`src/rtl/trig_tag_receiver_pkg.sv`:
```
// Shared frame layout for the trigger-tag word stream.
// Transmitter and receiver both import this package.
package trig_tag_receiver_pkg;

  localparam logic [15:0] HEADER = 16'hEEEE;
  localparam int          NWORDS = 9;

  localparam logic [3:0] W_HDR     = 4'd0;
  localparam logic [3:0] W_ID      = 4'd1;
  localparam logic [3:0] W_VETO_LO = 4'd2;
  localparam logic [3:0] W_VETO_HI = 4'd3;
  localparam logic [3:0] W_TS_LO   = 4'd4;
  localparam logic [3:0] W_TS_HI   = 4'd5;
  localparam logic [3:0] W_INT     = 4'd6;
  localparam logic [3:0] W_FLAGS   = 4'd7;
  localparam logic [3:0] W_ET      = 4'(NWORDS - 1);

  localparam int ID_W       = 10;
  localparam int FIX_LSB    = 10;
  localparam int FIX_W      = 6;
  localparam int RAW_LSB    = 0;
  localparam int SCALED_LSB = 8;
  localparam int NCLUS_LSB  = 0;
  localparam int EXT_LSB    = 4;
  localparam int DELTA_BIT  = 8;
  localparam int PS_BIT     = 9;

  typedef enum logic {
    S_IDLE,
    S_BODY
  } state_t;

endpackage

```
`src/rtl/trig_tag_receiver_sat_counter.sv`:
```
// Saturating event counter with synchronous clear.
// Holds at all-ones instead of wrapping.
module sat_counter #(
  parameter int W = 16
) (
  input  logic         clk,
  input  logic         rst_n,
  input  logic         clr,
  input  logic         inc,
  output logic [W-1:0] count
);

  always_ff @(posedge clk) begin
    if (!rst_n) begin
      count <= '0;
    end else if (clr) begin
      count <= '0;
    end else if (inc && !(&count)) begin
      count <= count + 1'b1;
    end
  end

endmodule

```
`src/rtl/trig_tag_receiver.sv`:
```
// Deframes 9-word trigger-tag frames, checks fixed
// fields and event-ID continuity, emits one record per frame.
module trig_tag_receiver
  import trig_tag_receiver_pkg::*;
#(
  parameter int ERR_W = 16
) (
  input  logic             clk,
  input  logic             rst_n,
  input  logic             in_live,
  input  logic [15:0]      in_tag_word,
  output logic             out_valid,
  output logic [9:0]       out_event_id,
  output logic [31:0]      out_veto_raw,
  output logic [31:0]      out_timestamp,
  output logic [7:0]       out_int_raw,
  output logic [7:0]       out_int_scaled,
  output logic [3:0]       out_nclus,
  output logic [3:0]       out_ext,
  output logic             out_delta,
  output logic             out_is_ps,
  output logic [15:0]      out_et_raw,
  output logic [19:0]      frame_cnt,
  output logic [ERR_W-1:0] fmt_err_cnt,
  output logic [ERR_W-1:0] id_err_cnt
);

  state_t state, state_nxt;
  logic [3:0] idx, idx_nxt;
  logic latch, abort, done;
  logic pre_live, live_rise;
  logic [ID_W-1:0] exp_id;

  logic [ID_W-1:0] sh_id;
  logic [15:0] sh_veto_lo, sh_veto_hi;
  logic [15:0] sh_ts_lo, sh_ts_hi;
  logic [15:0] sh_int;
  logic [9:0]  sh_flags;

  logic fix_bad;

  assign live_rise = in_live && !pre_live;
  assign fix_bad = |in_tag_word[FIX_LSB +: FIX_W];

  always_ff @(posedge clk) begin
    if (!rst_n) begin
      state <= S_IDLE;
      idx   <= W_HDR;
    end else begin
      state <= state_nxt;
      idx   <= idx_nxt;
    end
  end

  always_comb begin
    state_nxt = state;
    idx_nxt   = idx;
    latch     = 1'b0;
    abort     = 1'b0;
    done      = 1'b0;
    if (!in_live) begin
      state_nxt = S_IDLE;
      idx_nxt   = W_HDR;
    end else begin
      unique case (state)
        S_IDLE: begin
          if (in_tag_word == HEADER) begin
            state_nxt = S_BODY;
            idx_nxt   = W_ID;
          end
        end
        S_BODY: begin
          // aborting word is dropped, never retried as a header
          if ((idx == W_ID || idx == W_FLAGS) && fix_bad) begin
            abort     = 1'b1;
            state_nxt = S_IDLE;
            idx_nxt   = W_HDR;
          end else if (idx == W_ET) begin
            done      = 1'b1;
            state_nxt = S_IDLE;
            idx_nxt   = W_HDR;
          end else begin
            latch   = 1'b1;
            idx_nxt = idx + 4'd1;
          end
        end
        default: begin
          state_nxt = S_IDLE;
          idx_nxt   = W_HDR;
        end
      endcase
    end
  end

  always_ff @(posedge clk) begin
    if (!rst_n) begin
      sh_id      <= '0;
      sh_veto_lo <= '0;
      sh_veto_hi <= '0;
      sh_ts_lo   <= '0;
      sh_ts_hi   <= '0;
      sh_int     <= '0;
      sh_flags   <= '0;
    end else if (latch) begin
      unique case (idx)
        W_ID:      sh_id      <= in_tag_word[ID_W-1:0];
        W_VETO_LO: sh_veto_lo <= in_tag_word;
        W_VETO_HI: sh_veto_hi <= in_tag_word;
        W_TS_LO:   sh_ts_lo   <= in_tag_word;
        W_TS_HI:   sh_ts_hi   <= in_tag_word;
        W_INT:     sh_int     <= in_tag_word;
        W_FLAGS:   sh_flags   <= in_tag_word[9:0];
        default:   ;
      endcase
    end
  end

  always_ff @(posedge clk) begin
    if (!rst_n) begin
      out_valid      <= 1'b0;
      out_event_id   <= '0;
      out_veto_raw   <= '0;
      out_timestamp  <= '0;
      out_int_raw    <= '0;
      out_int_scaled <= '0;
      out_nclus      <= '0;
      out_ext        <= '0;
      out_delta      <= 1'b0;
      out_is_ps      <= 1'b0;
      out_et_raw     <= '0;
    end else begin
      out_valid <= done;
      if (done) begin
        out_event_id   <= sh_id;
        out_veto_raw   <= {sh_veto_hi, sh_veto_lo};
        out_timestamp  <= {sh_ts_hi, sh_ts_lo};
        out_int_raw    <= sh_int[RAW_LSB +: 8];
        out_int_scaled <= sh_int[SCALED_LSB +: 8];
        out_nclus      <= sh_flags[NCLUS_LSB +: 4];
        out_ext        <= sh_flags[EXT_LSB +: 4];
        out_delta      <= sh_flags[DELTA_BIT];
        out_is_ps      <= sh_flags[PS_BIT];
        out_et_raw     <= in_tag_word;
      end
    end
  end

  // expected ID resyncs to whatever arrived
  always_ff @(posedge clk) begin
    if (!rst_n) begin
      pre_live  <= 1'b0;
      exp_id    <= '0;
      frame_cnt <= '0;
    end else begin
      pre_live <= in_live;
      if (!in_live) begin
        exp_id <= '0;
      end else if (done) begin
        exp_id <= sh_id + 1'b1;
      end
      if (live_rise) begin
        frame_cnt <= '0;
      end else if (done) begin
        frame_cnt <= frame_cnt + 1'b1;
      end
    end
  end

  sat_counter #(.W(ERR_W)) u_fmt_err (
    .clk   (clk),
    .rst_n (rst_n),
    .clr   (live_rise),
    .inc   (abort),
    .count (fmt_err_cnt)
  );

  sat_counter #(.W(ERR_W)) u_id_err (
    .clk   (clk),
    .rst_n (rst_n),
    .clr   (live_rise),
    .inc   (done && (sh_id != exp_id)),
    .count (id_err_cnt)
  );

endmodule
```
`config.mk`:
```
export PLATFORM = asap7
export DESIGN_NAME = trig_tag_receiver
export DESIGN_NICKNAME = d
export VERILOG_FILES = /design/src/rtl/trig_tag_receiver_pkg.sv /design/src/rtl/trig_tag_receiver_sat_counter.sv /design/src/rtl/trig_tag_receiver.sv
export SDC_FILE = /design/constraint.sdc
export NUM_CORES = 1
export LEC_CHECK = 0
export ABC_AREA = 1
export ABC_CLOCK_PERIOD_IN_PS = 578
export BUFFER_PORTS_ARGS = -buffer_cell BUFx2_ASAP7_75t_R
export CAP_MARGIN = 20
export CORE_MARGIN = 1
export CORE_UTILIZATION = 59
export CORNER = WC
export DETAILED_ROUTE_END_ITERATION = 10
export HOLD_SLACK_MARGIN = 3.0
export MAX_ROUTING_LAYER = M5
export PLACE_DENSITY_LB_ADDON = 0.12
export SLEW_MARGIN = 20
export SYNTH_ARGS = -nofsm -noshare
export SYNTH_HDL_FRONTEND = slang
export SYNTH_SLANG_ARGS = --single-unit
export TNS_END_PERCENT = 20
```
`constraint.sdc`:
```
# times in ps, capacitances in fF
create_clock -name clk -period 578 [get_ports clk]
set_input_delay 115.6 -clock clk [delete_from_list [all_inputs] [get_ports clk]]
set_output_delay 115.6 -clock clk [all_outputs]
set_load 0.5 [all_outputs]
```
==> results of run 1 <==
stage by stage:
step / util / cell area, µm² / hold slack [ps]
CTS: 0.653 / 214 / 48.5
global placement: 0.625 / 205 / 79.3
floorplan: - / 196 / 76.4
finish: 0.654 / 215 / 50.6
detailed placement: 0.626 / 205 / 80.8
global route: 0.654 / 215 / 45.5
cells in the mapped netlist, drive strengths merged (20+ instances only):
cell type,instances
INV,203
AND2,20
AND3,26
XOR2,32
DFFHQN,285
NAND2,68
AO21,114
BUF,113
NOR2,65
OA21,48
NAND3,33
OAI21,126
AOI21,248
layer usage:
layer	track usage	up-vias	wire length, µm
M2	0.258	6732	1470
M4	0.0273	150	301
M1	-	4899	-
M7	-	-	0
M3	0.216	567	1770
M6	-	0	0
M5	0.0248	0	119
worst max-delay path: stages (launching register included):
cell	delay (ps)
DFFHQNx1	121
NOR2x2	61
NAND3x2	78
BUFx5	99
OA21x2	73
OA21x2	33
registers in the layout, indices dropped and copies added (netlist names), 8 cells and up:
| name | flops |
|---|---|
| sh_ts_hi | 16 |
| out_veto_raw | 32 |
| sh_id | 10 |
| sh_flags | 10 |
| frame_cnt | 20 |
| sh_int | 16 |
| out_timestamp | 32 |
| out_et_raw | 16 |
| out_event_id | 10 |
| u_fmt_err.count | 16 |
| sh_veto_hi | 16 |
| sh_veto_lo | 16 |
| exp_id | 10 |
| sh_ts_lo | 16 |
| out_int_scaled | 8 |
| u_id_err.count | 16 |
| out_int_raw | 8 |
worst min-delay path by stage:
stage,to,slack [ps],cells past startpoint
floorplan,u_id_err.count[15]$_SDFFE_PP0P_,76,1
global placement,u_id_err.count[15]$_SDFFE_PP0P_,79,1
detailed placement,u_id_err.count[15]$_SDFFE_PP0P_,81,1
CTS,sh_veto_lo[8]$_SDFFE_PN0P_,49,3
global route,sh_id[9]$_SDFFE_PN0P_,45,3
finish,sh_id[9]$_SDFFE_PN0P_,51,3
layout make-up:
type,count,area [µm²],area share
Clock buffer,57,8.62,0.0401
Clock inverter,3,0.219,0.00102
Inverter,203,9.21,0.0429
Multi-Input combinational cell,821,92.1,0.429
Sequential cell,285,83.1,0.387
Tap cell,134,3.91,0.0182
Timing Repair Buffer,222,17.6,0.0821
power by group through the flow:
stage          sequential (W)  clock (W)  combinational, W
6_report             0.000461   0.000379         0.0000379
5_1_grt              0.000461   0.000398         0.0000396
4_1_cts              0.000461   0.000382         0.0000369
3_5_place_dp         0.000477          0         0.0000368
3_3_place_gp         0.000477          0         0.0000367
2_1_floorplan        0.000477          0         0.0000325
cell families (layout without fill, tap and decap cells):
kind of cell	after synthesis	count (layout)
compound gates	542	542
buf+inv	316	485
flops	285	285
simple gates	239	239
xor+xnor	40	40
==> reports/qor.yml, run 1 <==
grt_pass1_vias: 11600
postSynthNetCount: 1441
setup_viol: 0
startpoint: "state$_SDFF_PN0_"
vias_per_cell: 7.16
synth_fa_ha_area_frac: 0
synth_cell_types: 35
clkPwrFrac: 0.432
root_buffer: "BUFx4"
slew_headroom: 0.261
yosys.area_share.simple: 0.135
drtPass1Iterations: 4
worstSetupPathType: "reg2reg"
tightestPinTransition_ps: 237
worst_ep_required_time_ps: 690
syn_area_per_cell_um2: 0.138
p_int_w: 0.000688
layout_worst_path_cycle_share: 0.939
async_reset_ff_frac: 0
synth_top_area_share: 0.424
pre_cts_slack_ps: 47.4
dp_cells: 1663
cts_hold_buf: 0
io_buffers: 187
vias: 12300
dieArea_um2: 409
layout_setup_ws_ps: 35.0
die_x_um: 20.2
io_pins: 188
finalHoldViolCount: 0
grt_max_degree: 95
yosys_warnings: 1
final_cells: 1725
worst-path-max-fanout: 73
die_y_um: 20.2
regToRegStartpoint: "state$_SDFF_PN0_"
antennaDiodeCount: 0
fin_crit_ps: 543
drv_slew: 0
grt_overflow: 0
worstSetupStartpointType: "register"
synth_comb_area_leader: "compound AO/OA/AOI/OAI gates"
clkSinkCount: 285
wire_per_inst_um: 2.12
hp-start: "rst_n"
rsz0062_at_grt: "no"
grt_pass1_wl_um: 5810
nets: 1588
rows: 67
yosys.area_share.xor_xnor: 0.0328
r2r.worst_path.cells: 5
ff2ff_setup_slack_ps: 35
htreeDepth: 2
skew_ps: 11.5
seq_area_frac_synth: 0.424
clock_latency_ps: 137
power.density_mw_per_mm2: 4090
post-cts-setup-buffer-count: 0
final_antenna_net_count: 0
cp.arrival_ps: 655
ctsResizeCount: 0
yosys.area.top_type: "DFFHQNx1"
n_fill_cell: 1745
seqPwrFrac: 0.525
drive_gt1_frac: 0.277
reg2reg_to: "out_et_raw[9]$_SDFFE_PN0P_"
synth_area_leaders: "DFFHQNx1 (42%), AOI21x1 (15%), OAI21x1 (7.5%)"
endpoint: "out_et_raw[9]$_SDFFE_PN0P_"
final_common_cell: "DFFHQNx1"
switchingPower_w: 0.000187
p_comb_frac: 0.043
syn2layout_area_growth_pct: 9.67
place_congestion: 0.586
peakVddDrop_v: 0.00149
crit_path_end_kind: "register"
netlist_area_um2: 196
clock_path_buffers: 3
track_usage: 0.141
status: "completed"
drt_iter0_drc: 215
synth_seq_cells: 285
tns_ps: 0
wirelength_um: 3660
hp-class: "in2reg"
post-dp-hpwl_um: 2480
start_util: 0.597
syn_inst: 1422
clk_pin_slew_worst_paths_ps: 22
swShare: 0.213
p_leak_nw: 2880
drc: 0
tritoncts: "done"
total_power_w: 0.000878
cts_made_buffers: 36
drv_cap: 0
max_freq_mhz: 1840
yosys_most_used_dff: "DFFHQNx1"
core_area_um2: 328
synth-compound-area-share: 0.303
final_cell_mix: "DFFHQNx1 (285), AOI21x1 (248), BUFx2 (203)"
Note: power is estimated with default switching activity, not from simulation.
==> inputs of run 2 (changes only) <==
--- a/config.mk
+++ b/config.mk
@@ -10,7 +10,7 @@
 export BUFFER_PORTS_ARGS = -buffer_cell BUFx2_ASAP7_75t_R
 export CAP_MARGIN = 20
 export CORE_MARGIN = 1
-export CORE_UTILIZATION = 59
+export CORE_UTILIZATION = 35
 export CORNER = WC
 export DETAILED_ROUTE_END_ITERATION = 10
 export HOLD_SLACK_MARGIN = 3.0
==> run 2 against run 1 <==
Critical path depth rose by 5. Count of clock-buffer cells in the layout fell by 27. Clock skew rose by 2.2 ps. Non-clock buffer count rose by 5. Cell count rose by 0.99%. Largest cell class unchanged. Critical endpoint is now sh_veto_hi[11]$_SDFFE_PN0P_.
==> reports/qor.yml, run 2 (synthesis gave the netlist of run 1 again) <==
final_core_util: 0.388  # was 0.654
top_regs: "out_timestamp (32), out_veto_raw (32), frame_cnt (20)"  # unchanged
crit_path_end_kind: "register"  # unchanged
finalHoldViolCount: 0  # unchanged
core_area_um2: 554  # was 328 µm²
p_leak_nw: 2890  # was 2880 nW
wirelength_um: 4310  # was 3660 µm
track_usage: 0.101  # was 0.141
rsz0062_at_grt: "no"  # unchanged
whs_ps: 39.9  # was 50.6 ps
io_pins: 188  # unchanged
cts_made_buffers: 18  # was 36
worstSetupPathType: "reg2reg"  # unchanged
total_power_w: 0.000860  # was 0.000878 W
status: "completed"  # unchanged
fin_crit_ps: 528  # was 543 ps
vias: 12000  # was 12300
skew_ps: 13.7  # was 11.5 ps
start_util: 0.353  # was 0.597
slew_headroom: 0.320  # was 0.261
power.density_mw_per_mm2: 3990  # was 4090 mW/mm²
tns_ps: 0  # unchanged
cp.arrival_ps: 632  # was 655 ps
nets: 1575  # was 1588
wire_per_inst_um: 2.47  # was 2.12 µm
worst_ep_required_time_ps: 682  # was 690 ps
worstSetupStartpointType: "register"  # unchanged
hp-class: "in2reg"  # unchanged
setup_viol: 0  # unchanged
drtPass1Iterations: 3  # was 4
antennaDiodeCount: 0  # unchanged
drv_slew: 0  # unchanged
die_y_um: 25.7  # was 20.2 µm
vias_per_cell: 6.89  # was 7.16
cts_hold_buf: 0  # unchanged
grt_pass1_wl_um: 6540  # was 5810 µm
tightestPinTransition_ps: 218  # was 237 ps
root_buffer: "BUFx8"  # was BUFx4
grt_overflow: 0  # unchanged
drv_cap: 0  # unchanged
layout_worst_path_cycle_share: 0.913  # was 0.939
clock_path_buffers: 3  # unchanged
grt_pass1_vias: 11500  # was 11600
drive_gt1_frac: 0.266  # was 0.277
place_congestion: 0.569  # was 0.586
htreeDepth: 1  # was 2
post-cts-setup-buffer-count: 0  # unchanged
rows: 87  # was 67
clock_latency_ps: 129  # was 137 ps
tritoncts: "done"  # unchanged
dieArea_um2: 658  # was 409 µm²
place_area_um2: 207  # was 205 µm²
die_x_um: 25.7  # was 20.2 µm
final_antenna_net_count: 0  # unchanged
drt_iter0_drc: 153  # was 215
final_common_cell: "DFFHQNx1"  # unchanged
clk_pin_slew_worst_paths_ps: 23  # was 22 ps
max_freq_mhz: 1890  # was 1840 MHz
syn2layout_area_growth_pct: 9.86  # was 9.67%
peakVddDrop_v: 0.00169  # was 0.00149 V
clkSinkCount: 285  # unchanged
final_cell_mix: "DFFHQNx1 (285), AOI21x1 (248), BUFx2 (206)"  # was DFFHQNx1 (285), AOI21x1 (248), BUFx2 (203)
design_area_um2: 215  # about the same
worst-path-max-fanout: 23  # was 73
post-dp-hpwl_um: 2950  # was 2480 µm
ctsResizeCount: 0  # unchanged
io_buffers: 187  # unchanged
drc: 0  # unchanged
grt_max_degree: 79  # was 95
[run 2: cell type report]
cell class / instances / area, µm²
clock buffers: 30 / 6.93
well taps: 174 / 5.07
flip-flops and latches: 285 / 83.1
clock inverters: 2 / 0.452
repair buffers: 227 / 18.3
inverters: 203 / 9.21
fillers: 2713 / 339
multi-input cells: 821 / 92.1
[run 2: metal layers]
layer  vias to the layer above  part of all wire  routed length [µm]  global-route usage
M7                           -                 0                   0                   -
M6                           0                 0                   0                   -
M5                           0             0.023                  99              0.0124
M4                         116             0.057                 247              0.0197
M3                         452              0.47                2030               0.153
M2                        6579              0.45                1930               0.191
M1                        4863                 -                   -                   -
[run 2: report_power, final]
part           leakage [nW]  switching (W)  internal [W]
clock network           149       0.000166      0.000194
logic                  2030      0.0000256     0.0000106
registers               713   0.0000000184      0.000460
[run 2: path summary, 6_finish.rpt]
check / from / slack (ps) / depth (start not counted) / endpoint
worst max-delay path: idx[1]$_SDFFE_PN0P_ / 50 / 10 / sh_veto_hi[11]$_SDFFE_PN0P_
worst min-delay path: in_tag_word[3] / 40 / 3 / sh_veto_lo[3]$_SDFFE_PN0P_
worst max register to register: idx[1]$_SDFFE_PN0P_ / 50 / 10 / sh_veto_hi[11]$_SDFFE_PN0P_
worst min register to register: sh_flags[2]$_SDFFE_PN0P_ / 71 / 1 / out_nclus[2]$_SDFFE_PN0P_
[run 2: stage by stage]
stage | setup WS (ps) | std cells
floorplan | 131 | 1422
global placement | 53.0 | 1706
detailed placement | 49.3 | 1708
CTS | 50.8 | 1740
global route | 24.0 | 1742
finish | 50.1 | 1742
[run 2: worst max-delay path, stage by stage, from the launching register on]
cell      delay, ps
DFFHQNx1         99
INVx1            43
NOR2x1           30
NAND2x1          29
NAND2x2          34
AOI21x1          19
BUFx3            59
NAND3x2          64
BUFx6f           68
OAI21x1          26
AOI21x1          26
==> inputs of run 3 (changes only) <==
--- a/config.mk
+++ b/config.mk
@@ -7,12 +7,13 @@
 export LEC_CHECK = 0
 export ABC_AREA = 1
 export ABC_CLOCK_PERIOD_IN_PS = 578
-export BUFFER_PORTS_ARGS = -buffer_cell BUFx2_ASAP7_75t_R
 export CAP_MARGIN = 20
 export CORE_MARGIN = 1
 export CORE_UTILIZATION = 35
 export CORNER = WC
 export DETAILED_ROUTE_END_ITERATION = 10
+export DONT_BUFFER_PORTS = 1
+export GPL_TIMING_DRIVEN = 0
 export HOLD_SLACK_MARGIN = 3.0
 export MAX_ROUTING_LAYER = M5
 export PLACE_DENSITY_LB_ADDON = 0.12
==> run 3 against run 2 <==
Clock power up 7.5%. Critical path depth shrank 1. Register-to-register slack better by 50 ps. Non-clock buffer count down 114. Wire length increased by 6.1%. Core utilization decreased by 1.1 points. Total power up 3.3%. Global-route usage increased by 0.64 points. Maximum frequency up 11%. Setup slack better by 50 ps. Largest cell class unchanged. Highest routed layer unchanged.
==> reports/qor.yml, run 3 (synthesis gave the netlist of run 1 again) <==
status: "completed"  # unchanged
drv_cap: 0  # unchanged
root_buffer: "BUFx8"  # unchanged
layout.area.seq_um2: 83.1  # unchanged
drt_iter0_drc: 175  # was 153
rows: 87  # unchanged
total_power_w: 0.000888  # was 0.000860 W
peakVddDrop_v: 0.00185  # was 0.00169 V
drc: 0  # unchanged
top_regs: "out_timestamp (32), out_veto_raw (32), frame_cnt (20)"  # unchanged
rsz0062_at_grt: "no"  # unchanged
wirelength_um: 4570  # was 4310 µm
final_common_cell: "DFFHQNx1"  # unchanged
htreeDepth: 1  # unchanged
syn2layout_area_growth_pct: 6.65  # was 9.86%
max_freq_mhz: 2090  # was 1890 MHz
wire_per_inst_um: 2.81  # was 2.47 µm
worst_ep_required_time_ps: 677  # was 682 ps
drtPass1Iterations: 4  # was 3
antennaDiodeCount: 0  # unchanged
dieArea_um2: 658  # unchanged
tns_ps: 0  # unchanged
cp_slowest_stage_delay_ps: 100  # was 99 ps
crit_path_end_kind: "register"  # unchanged
final_cell_mix: "DFFHQNx1 (285), AOI21x1 (248), INVx1 (191)"  # was DFFHQNx1 (285), AOI21x1 (248), BUFx2 (206)
hp-start: "in_tag_word[13]"  # was in_tag_word[3]
skew_ps: 13.1  # was 13.7 ps
crit_chain: "INVx1, NOR2x1, NAND2x1, NAND2x2, NAND3x2, AOI21x1, BUFx6f, OAI21x1, AOI21x1"  # was INVx1, NOR2x1, NAND2x1, NAND2x2, AOI21x1, BUFx3, NAND3x2, BUFx6f, OAI21x1, AOI21x1
worstSetupPathType: "reg2reg"  # unchanged
clk_pin_slew_worst_paths_ps: 23  # about the same
tritoncts: "done"  # unchanged
grt_overflow: 0  # unchanged
multi_input_area_um2: 92.1  # about the same
post-dp-hpwl_um: 3310  # was 2950 µm
cts_made_buffers: 19  # was 18
start_util: 0.353  # unchanged
hp-class: "in2reg"  # unchanged
die_y_um: 25.7  # unchanged
crit_slowest_cell: "DFFHQNx1"  # unchanged
place_congestion: 0.589  # was 0.569
grt_pass1_wl_um: 6740  # was 6540 µm
setup_viol: 0  # unchanged
grt_pass1_vias: 10900  # was 11500
whs_ps: 40.9  # was 39.9 ps
vias_per_cell: 7.16  # was 6.89
nets: 1462  # was 1575
worstSetupStartpointType: "register"  # unchanged
finalHoldViolCount: 0  # unchanged
n_fill_cell: 2697  # was 2713
clock_path_buffers: 3  # unchanged
layout_setup_ws_ps: 100  # was 50.1 ps
vias: 11700  # was 12000
fin_crit_ps: 478  # was 528 ps
ff2ff_setup_slack_ps: 100  # was 50 ps
cp.arrival_ps: 576  # was 632 ps
cts_hold_buf: 0  # unchanged
slew_headroom: 0.561  # was 0.320
drv_slew: 0  # unchanged
die_x_um: 25.7  # unchanged
tightestPinTransition_ps: 141  # was 218 ps
grt_max_degree: 22  # was 79
final_antenna_net_count: 0  # unchanged
core_area_um2: 554  # unchanged
cp_common_cell: "AOI21x1"  # unchanged
clkSinkCount: 285  # unchanged
drive_gt1_frac: 0.208  # was 0.266
startpoint: "idx[1]$_SDFFE_PN0P_"  # unchanged
io_buffers: 0  # was 187
post-cts-setup-buffer-count: 0  # unchanged
power.density_mw_per_mm2: 4250  # was 3990 mW/mm²
final_core_util: 0.377  # was 0.388
pre_cts_slack_ps: 68.3  # was 49.3 ps
layout_worst_path_cycle_share: 0.826  # was 0.913
ctsResizeCount: 0  # unchanged
clock_latency_ps: 128  # was 129 ps
regToRegStartpoint: "idx[1]$_SDFFE_PN0P_"  # unchanged
io_pins: 188  # unchanged
worst-path-max-fanout: 10  # was 23
track_usage: 0.107  # was 0.101
p_leak_nw: 2700  # was 2890 nW
run 3: critical path: cells and delay by family, from the launching register on:
family	cells	cell delay [ps]
AOI/OAI and AO/OA	3	120
buffers and inverters	2	105
DFF	1	100
and+or+nand+nor	4	120
run 3: metal layers:
layer	global-route usage	wire length, µm	part of all wire
M7	-	0	0
M6	-	0	0
M5	0.0137	123	0.027
M4	0.0263	303	0.066
M3	0.167	2210	0.48
M2	0.193	1940	0.42
run 3: worst paths after layout:
check                                     endpoint  cells past startpoint
hold / removal             sh_int[13]$_SDFFE_PN0P_                      3
hold reg to reg      out_veto_raw[15]$_SDFFE_PN0P_                      1
setup reg to reg  u_fmt_err.count[14]$_SDFFE_PP0P_                      9
setup / recovery  u_fmt_err.count[14]$_SDFFE_PP0P_                      9
run 3: final cells by class:
class                           count  area share
Sequential cell                   285       0.398
Clock inverter                      1    0.000698
Inverter                          203      0.0436
Buffer                            113      0.0553
Multi-Input combinational cell    821       0.441
Tap cell                          174      0.0243
Clock buffer                       33      0.0373
run 3: where the power goes:
group | switching, W | total (W) | internal [W]
Clock | 0.000169 | 0.000387 | 0.000218
Combinational | 0.0000265 | 0.0000397 | 0.0000114
Sequential | 0.0000000196 | 0.000461 | 0.000461
run 3: stage by stage:
step / area, µm² / cells
6_report: 209 / 1630
5_1_grt: 209 / 1630
4_1_cts: 209 / 1630
3_5_place_dp: 201 / 1596
3_3_place_gp: 201 / 1596
2_1_floorplan: 196 / 1422
